==> src/rtl/mem_bus_ctrl_if.sv <==
// ---------------------------------------------------------------------------
// mem_bus_ctrl_if
// Bundles every signal of the memory bus controller except clock and reset.
//
// Core side      : req, addr, wdata, we, load_choice, sw_choice  (to ctrl)
//                  rdata, ready, err, busy                        (from ctrl)
// Default slave  : ds_A, ds_WD, ds_WE, ds_load_choice, ds_sw_choice (from ctrl)
//                  ds_RD                                           (to ctrl)
// Peripheral     : p_valid, p_addr, p_wdata, p_we                  (from ctrl)
//                  p_rdata, p_ready                                (to ctrl)
//
// modport slave  : the controller's view.
// modport master : the environment (core plus both slaves) around it.
// ---------------------------------------------------------------------------
interface mem_bus_ctrl_if;
    logic        req;
    logic [31:0] addr;
    logic [31:0] wdata;
    logic        we;
    logic [2:0]  load_choice;
    logic [2:0]  sw_choice;
    logic [31:0] rdata;
    logic        ready;
    logic        err;
    logic        busy;

    logic [11:0] ds_A;
    logic [31:0] ds_WD;
    logic        ds_WE;
    logic [2:0]  ds_load_choice;
    logic [2:0]  ds_sw_choice;
    logic [31:0] ds_RD;

    logic        p_valid;
    logic [31:0] p_addr;
    logic [31:0] p_wdata;
    logic        p_we;
    logic [31:0] p_rdata;
    logic        p_ready;

    modport slave (
        input  req, addr, wdata, we, load_choice, sw_choice, ds_RD, p_rdata, p_ready,
        output rdata, ready, err, busy, ds_A, ds_WD, ds_WE, ds_load_choice,
               ds_sw_choice, p_valid, p_addr, p_wdata, p_we
    );

    modport master (
        output req, addr, wdata, we, load_choice, sw_choice, ds_RD, p_rdata, p_ready,
        input  rdata, ready, err, busy, ds_A, ds_WD, ds_WE, ds_load_choice,
               ds_sw_choice, p_valid, p_addr, p_wdata, p_we
    );
endinterface

==> src/rtl/mem_bus_ctrl.sv <==
// ---------------------------------------------------------------------------
// mem_bus_ctrl
// Multi-cycle bus controller between the core load/store path and the
// memory-mapped slaves. Latches one request, checks alignment, then runs the
// access on the fixed-latency default slave (BRAM) or on the valid/ready
// peripheral port, and finishes with a one-cycle ready or err pulse.
//
// Ports:
//   CLK  - clock, rising edge
//   RST  - asynchronous active-low reset
//   bus  - mem_bus_ctrl_if.slave (core, default-slave and peripheral signals)
//
// Parameters:
//   PERIPH_NIBBLE - addr[31:28] value routed to the peripheral port
//   DS_WAIT       - extra default-slave wait cycles (0..15)
//   TIMEOUT       - peripheral wait limit (only with BUS_TIMEOUT_EN)
//
// Optional feature macro: BUS_TIMEOUT_EN - abort peripheral accesses that
// see no p_ready for TIMEOUT cycles.
// ---------------------------------------------------------------------------
module mem_bus_ctrl #(
    parameter logic [3:0] PERIPH_NIBBLE = 4'h4,
    parameter int         DS_WAIT       = 0,
    parameter int         TIMEOUT       = 255
) (
    input logic          CLK,
    input logic          RST,
    mem_bus_ctrl_if.slave bus
);

    typedef enum logic [2:0] {
        IDLE,
        DS_ISSUE,
        DS_WAIT_ST,
        DS_READ,
        PERIPH,
        DONE,
        ERR
    } state_t;

    localparam logic [3:0] DS_WAIT_L = 4'(DS_WAIT);

    state_t      state_q, state_d;
    logic [31:0] addr_q;
    logic [31:0] wdata_q;
    logic        we_q;
    logic [2:0]  lc_q;
    logic [2:0]  sc_q;
    logic [31:0] rdata_q, rdata_d;
    logic [3:0]  waitCnt_q, waitCnt_d;
    logic        misaligned;

`ifdef BUS_TIMEOUT_EN
    localparam logic [7:0] TIMEOUT_L = 8'(TIMEOUT);
    logic [7:0]  toCnt_q, toCnt_d;
`endif

    // Request check on the live inputs: unknown choice codes count as
    // misaligned so they end in ERR without touching any slave.
    always_comb begin
        misaligned = 1'b1;
        if (bus.we) begin
            unique case (bus.sw_choice)
                3'b001:  misaligned = 1'b0;
                3'b010:  misaligned = bus.addr[0];
                3'b011:  misaligned = (bus.addr[1:0] != 2'b00);
                default: misaligned = 1'b1;
            endcase
        end else begin
            unique case (bus.load_choice)
                3'b001, 3'b010: misaligned = 1'b0;
                3'b011, 3'b100: misaligned = bus.addr[0];
                3'b111:         misaligned = (bus.addr[1:0] != 2'b00);
                default:        misaligned = 1'b1;
            endcase
        end
    end

    // State register
    always_ff @(posedge CLK or negedge RST) begin
        if (!RST) begin
            state_q   <= IDLE;
            waitCnt_q <= 4'd0;
            rdata_q   <= 32'd0;
`ifdef BUS_TIMEOUT_EN
            toCnt_q   <= 8'd0;
`endif
        end else begin
            state_q   <= state_d;
            waitCnt_q <= waitCnt_d;
            rdata_q   <= rdata_d;
`ifdef BUS_TIMEOUT_EN
            toCnt_q   <= toCnt_d;
`endif
        end
    end

    // Request capture; only an accepted request (IDLE with req) loads these.
    always_ff @(posedge CLK or negedge RST) begin
        if (!RST) begin
            addr_q  <= 32'd0;
            wdata_q <= 32'd0;
            we_q    <= 1'b0;
            lc_q    <= 3'd0;
            sc_q    <= 3'd0;
        end else if (state_q == IDLE && bus.req) begin
            addr_q  <= bus.addr;
            wdata_q <= bus.wdata;
            we_q    <= bus.we;
            lc_q    <= bus.load_choice;
            sc_q    <= bus.sw_choice;
        end
    end

    // Next-state logic
    always_comb begin
        state_d   = state_q;
        waitCnt_d = waitCnt_q;
        rdata_d   = rdata_q;
`ifdef BUS_TIMEOUT_EN
        toCnt_d   = toCnt_q;
`endif
        unique case (state_q)
            IDLE: begin
`ifdef BUS_TIMEOUT_EN
                toCnt_d = 8'd0;
`endif
                if (bus.req) begin
                    if (misaligned)
                        state_d = ERR;
                    else if (bus.addr[31:28] == PERIPH_NIBBLE)
                        state_d = PERIPH;
                    else
                        state_d = DS_ISSUE;
                end
            end
            DS_ISSUE: begin
                waitCnt_d = 4'd0;
                state_d   = (DS_WAIT > 0) ? DS_WAIT_ST : DS_READ;
            end
            DS_WAIT_ST: begin
                if (waitCnt_q == DS_WAIT_L - 4'd1)
                    state_d = DS_READ;
                else
                    waitCnt_d = waitCnt_q + 4'd1;
            end
            DS_READ: begin
                if (!we_q)
                    rdata_d = bus.ds_RD;
                state_d = DONE;
            end
            PERIPH: begin
                // p_ready is tested first so it wins over a same-cycle expiry.
                if (bus.p_ready) begin
                    if (!we_q)
                        rdata_d = bus.p_rdata;
                    state_d = DONE;
                end
`ifdef BUS_TIMEOUT_EN
                else if (toCnt_q == TIMEOUT_L - 8'd1)
                    state_d = ERR;
                else
                    toCnt_d = toCnt_q + 8'd1;
`endif
            end
            DONE:    state_d = IDLE;
            ERR:     state_d = IDLE;
            default: state_d = IDLE;
        endcase
    end

    // Output decode; strobes come straight from state_q so an async reset
    // removes them at once.
    always_comb begin
        bus.ready          = (state_q == DONE);
        bus.err            = (state_q == ERR);
        bus.busy           = (state_q != IDLE);
        bus.ds_WE          = (state_q == DS_ISSUE) && we_q;
        bus.ds_load_choice = (state_q == DS_READ) ? lc_q : 3'd0;
        bus.p_valid        = (state_q == PERIPH);
    end

    assign bus.rdata        = rdata_q;
    assign bus.ds_A         = addr_q[13:2];
    assign bus.ds_WD        = wdata_q;
    assign bus.ds_sw_choice = sc_q;
    assign bus.p_addr       = addr_q;
    assign bus.p_wdata      = wdata_q;
    assign bus.p_we         = we_q;

endmodule

==> src/flat_wrapper.sv <==
// flat-port wrapper written by rule: the top's interface ports become plain ports
module mem_bus_ctrl_flat 
#(
    parameter logic [3:0] PERIPH_NIBBLE = 4'h4,
    parameter int         DS_WAIT       = 0,
    parameter int         TIMEOUT       = 255
)
  (CLK, RST, bus_req, bus_addr, bus_wdata, bus_we, bus_load_choice, bus_sw_choice, bus_ds_RD, bus_p_rdata, bus_p_ready, bus_rdata, bus_ready, bus_err, bus_busy, bus_ds_A, bus_ds_WD, bus_ds_WE, bus_ds_load_choice, bus_ds_sw_choice, bus_p_valid, bus_p_addr, bus_p_wdata, bus_p_we);
  mem_bus_ctrl_if bus_i ();
  input logic CLK;
  input logic RST;
  input wire logic [$bits(bus_i.req)-1:0] bus_req;
  input wire logic [$bits(bus_i.addr)-1:0] bus_addr;
  input wire logic [$bits(bus_i.wdata)-1:0] bus_wdata;
  input wire logic [$bits(bus_i.we)-1:0] bus_we;
  input wire logic [$bits(bus_i.load_choice)-1:0] bus_load_choice;
  input wire logic [$bits(bus_i.sw_choice)-1:0] bus_sw_choice;
  input wire logic [$bits(bus_i.ds_RD)-1:0] bus_ds_RD;
  input wire logic [$bits(bus_i.p_rdata)-1:0] bus_p_rdata;
  input wire logic [$bits(bus_i.p_ready)-1:0] bus_p_ready;
  output wire logic [$bits(bus_i.rdata)-1:0] bus_rdata;
  output wire logic [$bits(bus_i.ready)-1:0] bus_ready;
  output wire logic [$bits(bus_i.err)-1:0] bus_err;
  output wire logic [$bits(bus_i.busy)-1:0] bus_busy;
  output wire logic [$bits(bus_i.ds_A)-1:0] bus_ds_A;
  output wire logic [$bits(bus_i.ds_WD)-1:0] bus_ds_WD;
  output wire logic [$bits(bus_i.ds_WE)-1:0] bus_ds_WE;
  output wire logic [$bits(bus_i.ds_load_choice)-1:0] bus_ds_load_choice;
  output wire logic [$bits(bus_i.ds_sw_choice)-1:0] bus_ds_sw_choice;
  output wire logic [$bits(bus_i.p_valid)-1:0] bus_p_valid;
  output wire logic [$bits(bus_i.p_addr)-1:0] bus_p_addr;
  output wire logic [$bits(bus_i.p_wdata)-1:0] bus_p_wdata;
  output wire logic [$bits(bus_i.p_we)-1:0] bus_p_we;
  assign bus_i.req = bus_req;
  assign bus_i.addr = bus_addr;
  assign bus_i.wdata = bus_wdata;
  assign bus_i.we = bus_we;
  assign bus_i.load_choice = bus_load_choice;
  assign bus_i.sw_choice = bus_sw_choice;
  assign bus_i.ds_RD = bus_ds_RD;
  assign bus_i.p_rdata = bus_p_rdata;
  assign bus_i.p_ready = bus_p_ready;
  assign bus_rdata = bus_i.rdata;
  assign bus_ready = bus_i.ready;
  assign bus_err = bus_i.err;
  assign bus_busy = bus_i.busy;
  assign bus_ds_A = bus_i.ds_A;
  assign bus_ds_WD = bus_i.ds_WD;
  assign bus_ds_WE = bus_i.ds_WE;
  assign bus_ds_load_choice = bus_i.ds_load_choice;
  assign bus_ds_sw_choice = bus_i.ds_sw_choice;
  assign bus_p_valid = bus_i.p_valid;
  assign bus_p_addr = bus_i.p_addr;
  assign bus_p_wdata = bus_i.p_wdata;
  assign bus_p_we = bus_i.p_we;
  mem_bus_ctrl #(.PERIPH_NIBBLE(PERIPH_NIBBLE), .DS_WAIT(DS_WAIT), .TIMEOUT(TIMEOUT)) u_core (.CLK(CLK), .RST(RST), .bus(bus_i));
endmodule
==> config.mk <==
export PLATFORM = asap7
export DESIGN_NAME = mem_bus_ctrl_flat
export DESIGN_NICKNAME = d
export VERILOG_FILES = /design/src/rtl/mem_bus_ctrl_if.sv /design/src/rtl/mem_bus_ctrl.sv /design/src/flat_wrapper.sv
export SDC_FILE = /design/constraint.sdc
export NUM_CORES = 1
export LEC_CHECK = 0
export ABC_AREA = 1
export ABC_CLOCK_PERIOD_IN_PS = 500
export CORE_AREA = 1 1 18.2 18.4
export CORNER = TC
export CTS_BUF_LIST = BUFx2_ASAP7_75t_R
export CTS_CLUSTER_DIAMETER = 20
export CTS_CLUSTER_SIZE = 28
export DETAILED_ROUTE_END_ITERATION = 6
export DIE_AREA = 0 0 19.2 19.4
export DONT_BUFFER_PORTS = 1
export GPL_ROUTABILITY_DRIVEN = 0
export SLEW_MARGIN = 20
export SYNTH_ARGS = -nofsm -noshare
export SYNTH_HDL_FRONTEND = slang
export SYNTH_SLANG_ARGS = --single-unit
==> constraint.sdc <==
# times in ps, capacitances in fF
create_clock -name CLK -period 500 [get_ports CLK]
set_clock_uncertainty 15 [all_clocks]
set_input_delay 125 -clock CLK [delete_from_list [all_inputs] [get_ports CLK]]
set_output_delay 125 -clock CLK [all_outputs]
set_load 10 [all_outputs]
### Word level (Yosys, flattened, before mapping)

Cells that the tools add are included.

| word-level totals | value |
|---|---|
| register bits after elaboration | 110 |
| bits in latches | 0 |
| bits in writable memories | 0 |
| memory bits (read-only) | 0 |
| output and inout bits | 152 |
| memories | 0 |

| cells by class | value |
|---|---|
| $add $sub $neg | 1 |
| $mul | 0 |
| div/mod/pow operators | 0 |
| magnitude comparators | 0 |
| equal/unequal tests | 22 |
| shifts and indexed selects | 0 |
| mux-type cells | 16 |
| bitwise logic cells | 0 |
| reduce and logical (&&, ||, !) cells | 12 |

Operators by type and width:

| kind | number |
|---|---|
| two-way mux 32 bit | 3 |
| one-hot mux 32 bit (2 select lines) | 1 |
| == test 3 x 2 -> 1 bit (second input constant) | 6 |
| two-way mux 3 bit | 6 |
| == test 3 bit (second input constant) | 5 |
| one-hot mux 3 bit (5 select lines) | 1 |
| inequality test 2 bit (second input constant) | 5 |
| == test 3 x 1 -> 1 bit (second input constant) | 3 |
| one-hot mux 4 bit (2 select lines) | 1 |
| one-hot mux 1 bit (3 select lines) | 2 |
| nonzero test 2 bit | 3 |
| adder 4 x 1 -> 4 bit (second input constant) | 1 |
| == test 4 x 3 -> 1 bit (second input constant) | 1 |
| == test 4 bit (second input constant) | 1 |
| two-way mux 4 bit | 1 |
| AND reduction 4 bit | 1 |
| OR reduction 2 bit | 2 |
| logical NOT 3 bit | 1 |
| AND reduction 3 bit | 1 |
| nonzero test 3 bit | 1 |
| logical AND 1 bit | 2 |
| inequality test 2 x 1 -> 1 bit (second input constant) | 1 |
| AND reduction 2 bit | 1 |
| two-way mux 1 bit | 1 |

### Longest topological paths before layout

Gate-level depths: netlist (run 1).

| depth | value |
|---|---|
| depth in word-level cells | 7 |
| gate-level depth with buffers | 9 |

### Worst setup path after synthesis (run 1)

Ideal clock, no wire load.

| timing | value |
|---|---|
| kind | flip-flop to output port |
| from | reg u_core.state_q[0] |
| to | out bus_busy |
| arrival | 216.1 ps |
| data required time | 360.0 ps |
| path slack | 143.9 ps |
| cell stages (with the launch flop) | 5 |
| cells stage by stage | DFFASRHQNx1 -> NAND2x2 -> NOR2x1 -> BUFx2 -> INVx2 |

| between the ends | value |
|---|---|
| longest elaborated chain between the ends | 1 |

RTL lines:

| element | line | source |
|---|---|---|
| start: declaration | mem_bus_ctrl.sv:43 | `state_t state_q, state_d;` |
| start signal: assignment | mem_bus_ctrl.sv:89 | `state_q <= state_d;` |
| nonzero test 3 bit | mem_bus_ctrl.sv:177 | `bus.busy = (state_q != IDLE);` |
| end: declaration | flat_wrapper.sv:24 | `output wire logic [$bits(bus_i.busy)-1:0] bus_busy;` |

No other way between the ends.

### Worst setup path in the final report (run 1)

| timing | value |
|---|---|
| from | reg u_core.state_q[2] |
| to | out bus_p_valid |

| between the ends | value |
|---|---|
| longest elaborated chain between the ends | 1 |

RTL lines:

| element | line | source |
|---|---|---|
| == test 3 bit | mem_bus_ctrl.sv:180 | `bus.p_valid = (state_q == PERIPH);` |
| end: declaration | flat_wrapper.sv:30 | `output wire logic [$bits(bus_i.p_valid)-1:0] bus_p_valid;` |

No other way between the ends.

==> metrics.txt, run 1 <==
DR vias/cell=6.87; post-synthesis cell type count=28; Vias=5658; Clock Latency Late Sink=73 ps; worst path bufs/invs=2; Die Ht=19.4 um; Overall Power=1740 uW; initial core utilization=29.3%; number of buffers created by CTS=9; CTS H-tree depth=3; die width=19.2 um; CP delay by family, top=buffers and inverters; Fin. Hold Viols=0; remaining antenna violation count=0; vias in the first global route=5047; CTS resizes=0; Die ar.=372 sq um; Worst path slowest cell=DFFASRHQNx1; Worst EP arrival=303 ps; Max Fclk=2260 MHz; Slew headroom=33.0%; Core Footprint=297 sq um; Final min period=443 ps; reg2reg start=u_core.state_q[2]; CP endpoint kind=output port; final setup violation count=0; total grt overflow=0; clk buf depth=2; Syn Inst Count=642; Hold Slack=12.2 ps; reg2reg setup slack=134 ps; RSZ-0062 raised after global routing=false; first-iteration detailed-routing DRC count=134; hold crit path type=in -> async; RR Endpoint=u_core.bus.rdata[3]; CP Data Required Time=360 ps; share of post-route cells with drive strength above 1=7.04%; CTS tree=done; Startpoint Class=flop; WL/cell=2.47 um; M4 wire len=398 um; M3 wire length=801 um; register area share after synthesis=47.9%; clk sinks=110; first-pass GRT wire length=2970 um; CTS root buffer=BUFx2; #FFs+latches synth=110; Final Max Tran Viols=0; status=complete, no violations; ant diodes=0; clock-pin slew on the worst setup and hold paths=52 ps; I/O Buffers=0; # DRC=0; DR pass1 iterations=4; Critical Path Fanout Max=34; Peak VDD IR=3.12 mV; setup_tns=0 ps; Tcrit/Tclk final=88.6%; All-Layer GR Usage=6.45%; critical path class=reg -> out; I/O pin count=291; Routed Wire Length=2030 um; PD cells=19200 nW/um^2; CP cell instances=BUFx3, NOR2x2, BUFx6f; hpwl dp=1540 um; R2R cell count=6; final core occ=30.6%; pin count of the biggest net entering global routing=101; yosys warns=1; layout net count=830; Worst-Margin Slew=214 ps; MaxCap Viol Count=0; Avg Cell Area, Syn=0.136 sq um; row count=64; Area Overhead vs Synth=4.46%; Largest stage delay, worst path=82 ps; Leakage=0.0524 uW; Mapped Area=87.0 sq um; wl on M2=754 um
layer usage:
metal / track usage (%) / up-vias / share of wire, %
M1: - / 2005 / -
M2: 14.4 / 3011 / 37
M3: 10.5 / 505 / 39
M4: 5.55 / 137 / 20
M5: 1.84 / 0 / 3.8
M6: 0 / 0 / 0
M7: 0 / - / 0
stage by stage:
stage / cell area, sq um / cells / worst slack [ps]
6_report: 90.9 / 824 / 57.0
5_1_grt: 90.9 / 824 / 38.7
4_1_cts: 90.9 / 824 / 58.8
3_5_place_dp: 89.6 / 806 / 141
3_3_place_gp: 89.6 / 806 / 143
2_1_floorplan: 91.8 / 751 / 144
final cells by class:
cell class	instances	area [sq um]
clock inverter	4	0.292
fill	1362	206
tie	110	4.81
tap	128	3.73
sequential	110	41.7
timing repair buffer	16	1.55
inverter	118	5.25
multi-input combinational	326	32.7
clock buffer	12	0.875
cells in the final DEF (no fill, tap or decap):
cell / netlist / layout
NOR2x2: 1 / 1
AND2x4: 1 / 1
INVx1: 115 / 115
AND2x2: 4 / 4
DFFASRHQNx1: 110 / 110
NOR3x1: 3 / 3
XNOR2x2: 1 / 1
NOR2x1: 12 / 12
INVx3: 0 / 1
OAI21x1: 36 / 36
OR3x1: 35 / 35
AOI211x1: 1 / 1
OAI22x1: 1 / 1
OR4x1: 1 / 1
INVx5: 1 / 2
TIEHIx1: 1 / 110
OA21x2: 4 / 4
INVx2: 2 / 4
BUFx2: 77 / 14
BUFx6f: 2 / 3
AO21x1: 69 / 69
BUFx3: 2 / 11
AOI21x1: 73 / 73
AND3x1: 65 / 65
NAND2x1: 13 / 13
NAND2x2: 3 / 3
NAND3x1: 3 / 3
synthesized netlist by cell type:
master / count / share of area [%]
AO21x1: 69 / 6.9
BUFx4: 2 / 0.23
NOR2x2: 1 / 0.17
BUFx2: 77 / 6.4
AND2x4: 1 / 0.17
DFFASRHQNx1: 110 / 48
TIEHIx1: 1 / 0.050
OA21x2: 4 / 0.47
AND2x2: 4 / 0.40
AOI21x1: 73 / 9.8
NAND2x2: 3 / 0.50
AND3x1: 65 / 6.5
INVx2: 2 / 0.13
OAI22x1: 1 / 0.17
NOR3x1: 3 / 0.55
INVx1: 115 / 5.8
BUFx3: 2 / 0.20
OR4x1: 1 / 0.12
XNOR2x2: 1 / 0.18
OAI21x1: 36 / 4.8
NOR2x1: 12 / 1.2
AOI211x1: 1 / 0.20
NAND2x1: 13 / 1.3
BUFx6f: 2 / 0.34
NAND3x1: 3 / 0.55
BUFx12f: 4 / 1.2
OR3x1: 35 / 3.5
INVx5: 1 / 0.12
timing repair:
action / CTS / global route
setup buffers: 0 / 0
hold buffers: 2 / 0
endpoints found under the hold margin: 6 / 0
report_power, final:
group	total (uW)	switching, uW	internal [uW]
Sequential	470	45.3	425
Combinational	1160	964	197
Clock	113	85.6	27.4
Total	1740	1100	650
logic make-up (layout without fill, tap and decap cells):
family	count (synthesis)	after routing	share of synthesized area, %
compound gates	184	184	22.4
xor+xnor	1	1	0.184
other cells	1	110	0.0503
buf+inv	205	150	14.5
flops	110	110	47.9
simple gates	141	141	15.0
state kept, by name (all words and copies together), names as in the netlist:
register                 flops
u_core.bus.p_addr           32
u_core.bus.ds_WD            32
u_core.waitCnt_q             4
u_core.lc_q                  3
u_core.state_q               3
u_core.bus.p_we              1
u_core.bus.ds_sw_choice      3
u_core.bus.rdata            32
worst max-delay path by stage:
stage | from | cells past startpoint | to
after floorplan | u_core.state_q[0] | 4 | bus_busy
after global placement | u_core.state_q[2] | 6 | u_core.bus.rdata[3]
after detailed placement | u_core.state_q[2] | 6 | u_core.bus.rdata[7]
after CTS | u_core.state_q[2] | 3 | bus_p_valid
after global routing | u_core.state_q[2] | 3 | bus_p_valid
final | u_core.state_q[2] | 3 | bus_p_valid
Power figures use the tool's default switching activity.
==> run 2, diff against run 1 <==
CORE_AREA = 1 1 14 23.9   (was 1 1 18.2 18.4)
DIE_AREA = 0 0 15 24.9   (was 0 0 19.2 19.4)
==> run 2 against run 1 <==
- final area is 1.6% higher
- maximum frequency grew 1.4%
- register-to-register slack worse by 22 ps
- final cell count up 4.7%
- highest routed layer unchanged
==> metrics.txt, run 2 (synthesis results as in run 1) <==
Worst EP arrival=297 ps; Tcrit/Tclk final=87.4%; Setup Fix Bufs, Post-CTS=0; Largest stage delay, worst path=92 ps; Final Max Tran Viols=0; MaxCap Viol Count=0; final setup violation count=0; hpwl dp=1520 um; All-Layer GR Usage=6.69%; die width=15 um; ant diodes=0; CTS tree=done; Clock Latency Late Sink=78 ps; worst path bufs/invs=2; vias in the first global route=5293; Vias=5628; remaining antenna violation count=0; I/O Buffers=0; Worst-Margin Slew=214 ps; Final min period=437 ps; CP endpoint kind=output port; Slew headroom=33.0%; Worst path slowest cell=DFFASRHQNx1; CP cell instances=INVx5, OR3x1, NOR2x1, BUFx3; worst slack at placement=119 ps; Critical Path Fanout Max=6; RSZ-0062 raised after global routing=false; first-iteration detailed-routing DRC count=76; number of buffers created by CTS=9; Overall Power=1750 uW; initial core utilization=29.6%; CP delay by family, top=flip-flops; Die Ht=24.9 um; I/O pin count=291; # DRC=0; setup_tns=0 ps; fill count=1398; CP Data Required Time=360 ps; Worst Setup Slack, final=63.0 ps; Leakage=0.0523 uW; DR pass1 iterations=4; Area Overhead vs Synth=6.10%; pin count of the biggest net entering global routing=67; layout net count=829; commonest cells after routing, fill and taps aside=INVx1 (115), DFFASRHQNx1 (110), TIEHIx1 (110); status=complete, no violations; clock-pin slew on the worst setup and hold paths=53 ps; hold crit path type=in -> async; Max Fclk=2290 MHz; Die ar.=374 sq um; Hold Slack=16.9 ps; clk sinks=110; first-pass GRT wire length=3040 um; Fin. Hold Viols=0; Startpoint Class=flop; DR vias/cell=6.52; clk buf depth=2; Peak VDD IR=3.17 mV; M4 wire len=309 um; CTS root buffer=BUFx2; Core Footprint=294 sq um; total grt overflow=0; M3 wire length=919 um; area of the multi-input gates=32.7 sq um; critical path class=reg -> out; share of post-route cells with drive strength above 1=6.91%; PD cells=18900 nW/um^2; wl on M2=698 um; row count=84; Reg area=41.7 sq um; Routed Wire Length=2050 um; CTS H-tree depth=3; WL/cell=2.38 um; most common cell after layout, fill and taps aside=INVx1
## run 2: cell count changes in the layout (fill, tap and decap cells not counted), sizes merged
cell | before | now
CKINVDC | 0 | 1
BUF | 28 | 24
INV | 122 | 124
## run 2: path summary, 6_finish.rpt
kind | startpoint | endpoint | slack [ps] | depth (start not counted)
setup / recovery | u_core.state_q[2] | bus_ds_load_choice[1] | 63 | 4
hold / removal | RST | u_core.bus.rdata[5] | 17 | 1
setup reg to reg | u_core.state_q[0] | u_core.bus.rdata[4] | 112 | 6
hold reg to reg | u_core.waitCnt_q[2] | u_core.waitCnt_q[2] | 47 | 1
max in group asynchronous | RST | u_core.bus.ds_WD[12] | 391 | 1
min in group CLK | bus_ds_RD[28] | u_core.bus.rdata[28] | 25 | 2
## run 2: timing repair
action                     in CTS  in global routing
hold buffers                    4                  0
setup endpoints to repair       0                  0
hold endpoints to repair       66                  0
## run 2: report_power, final
group	internal [uW]	leakage (uW)	switching (uW)
logic	196	0.0320	962
clock network	25.6	0.00127	92.2
registers	425	0.0190	45.9
## run 2: per-layer routing
layer  share of wire (%)  global-route usage [%]  vias up
M3                    45                    12.7      453
M2                    34                    13.2     3010
M4                    15                    4.09      162
M6                     0                       0        0
M7                     0                       0        -
M1                     -                       -     2003
M5                   6.0                    3.12        0
## run 2: per-stage QoR
step	std cells	util, %	area (sq um)
finish	863	31.4	92.3
global route	863	31.4	92.3
CTS	863	31.4	92.3
detailed placement	843	30.8	90.5
global placement	843	30.8	90.5
floorplan	751	-	91.8
## run 2: area by class of cell
class	count	share of cell area (%)
inverters	118	5.68
well taps	168	5.30
multi-input cells	326	35.4
flip-flops and latches	110	45.2
repair buffers	15	1.66
tie cells	110	5.21
clock buffers	9	0.710
clock inverters	7	0.853
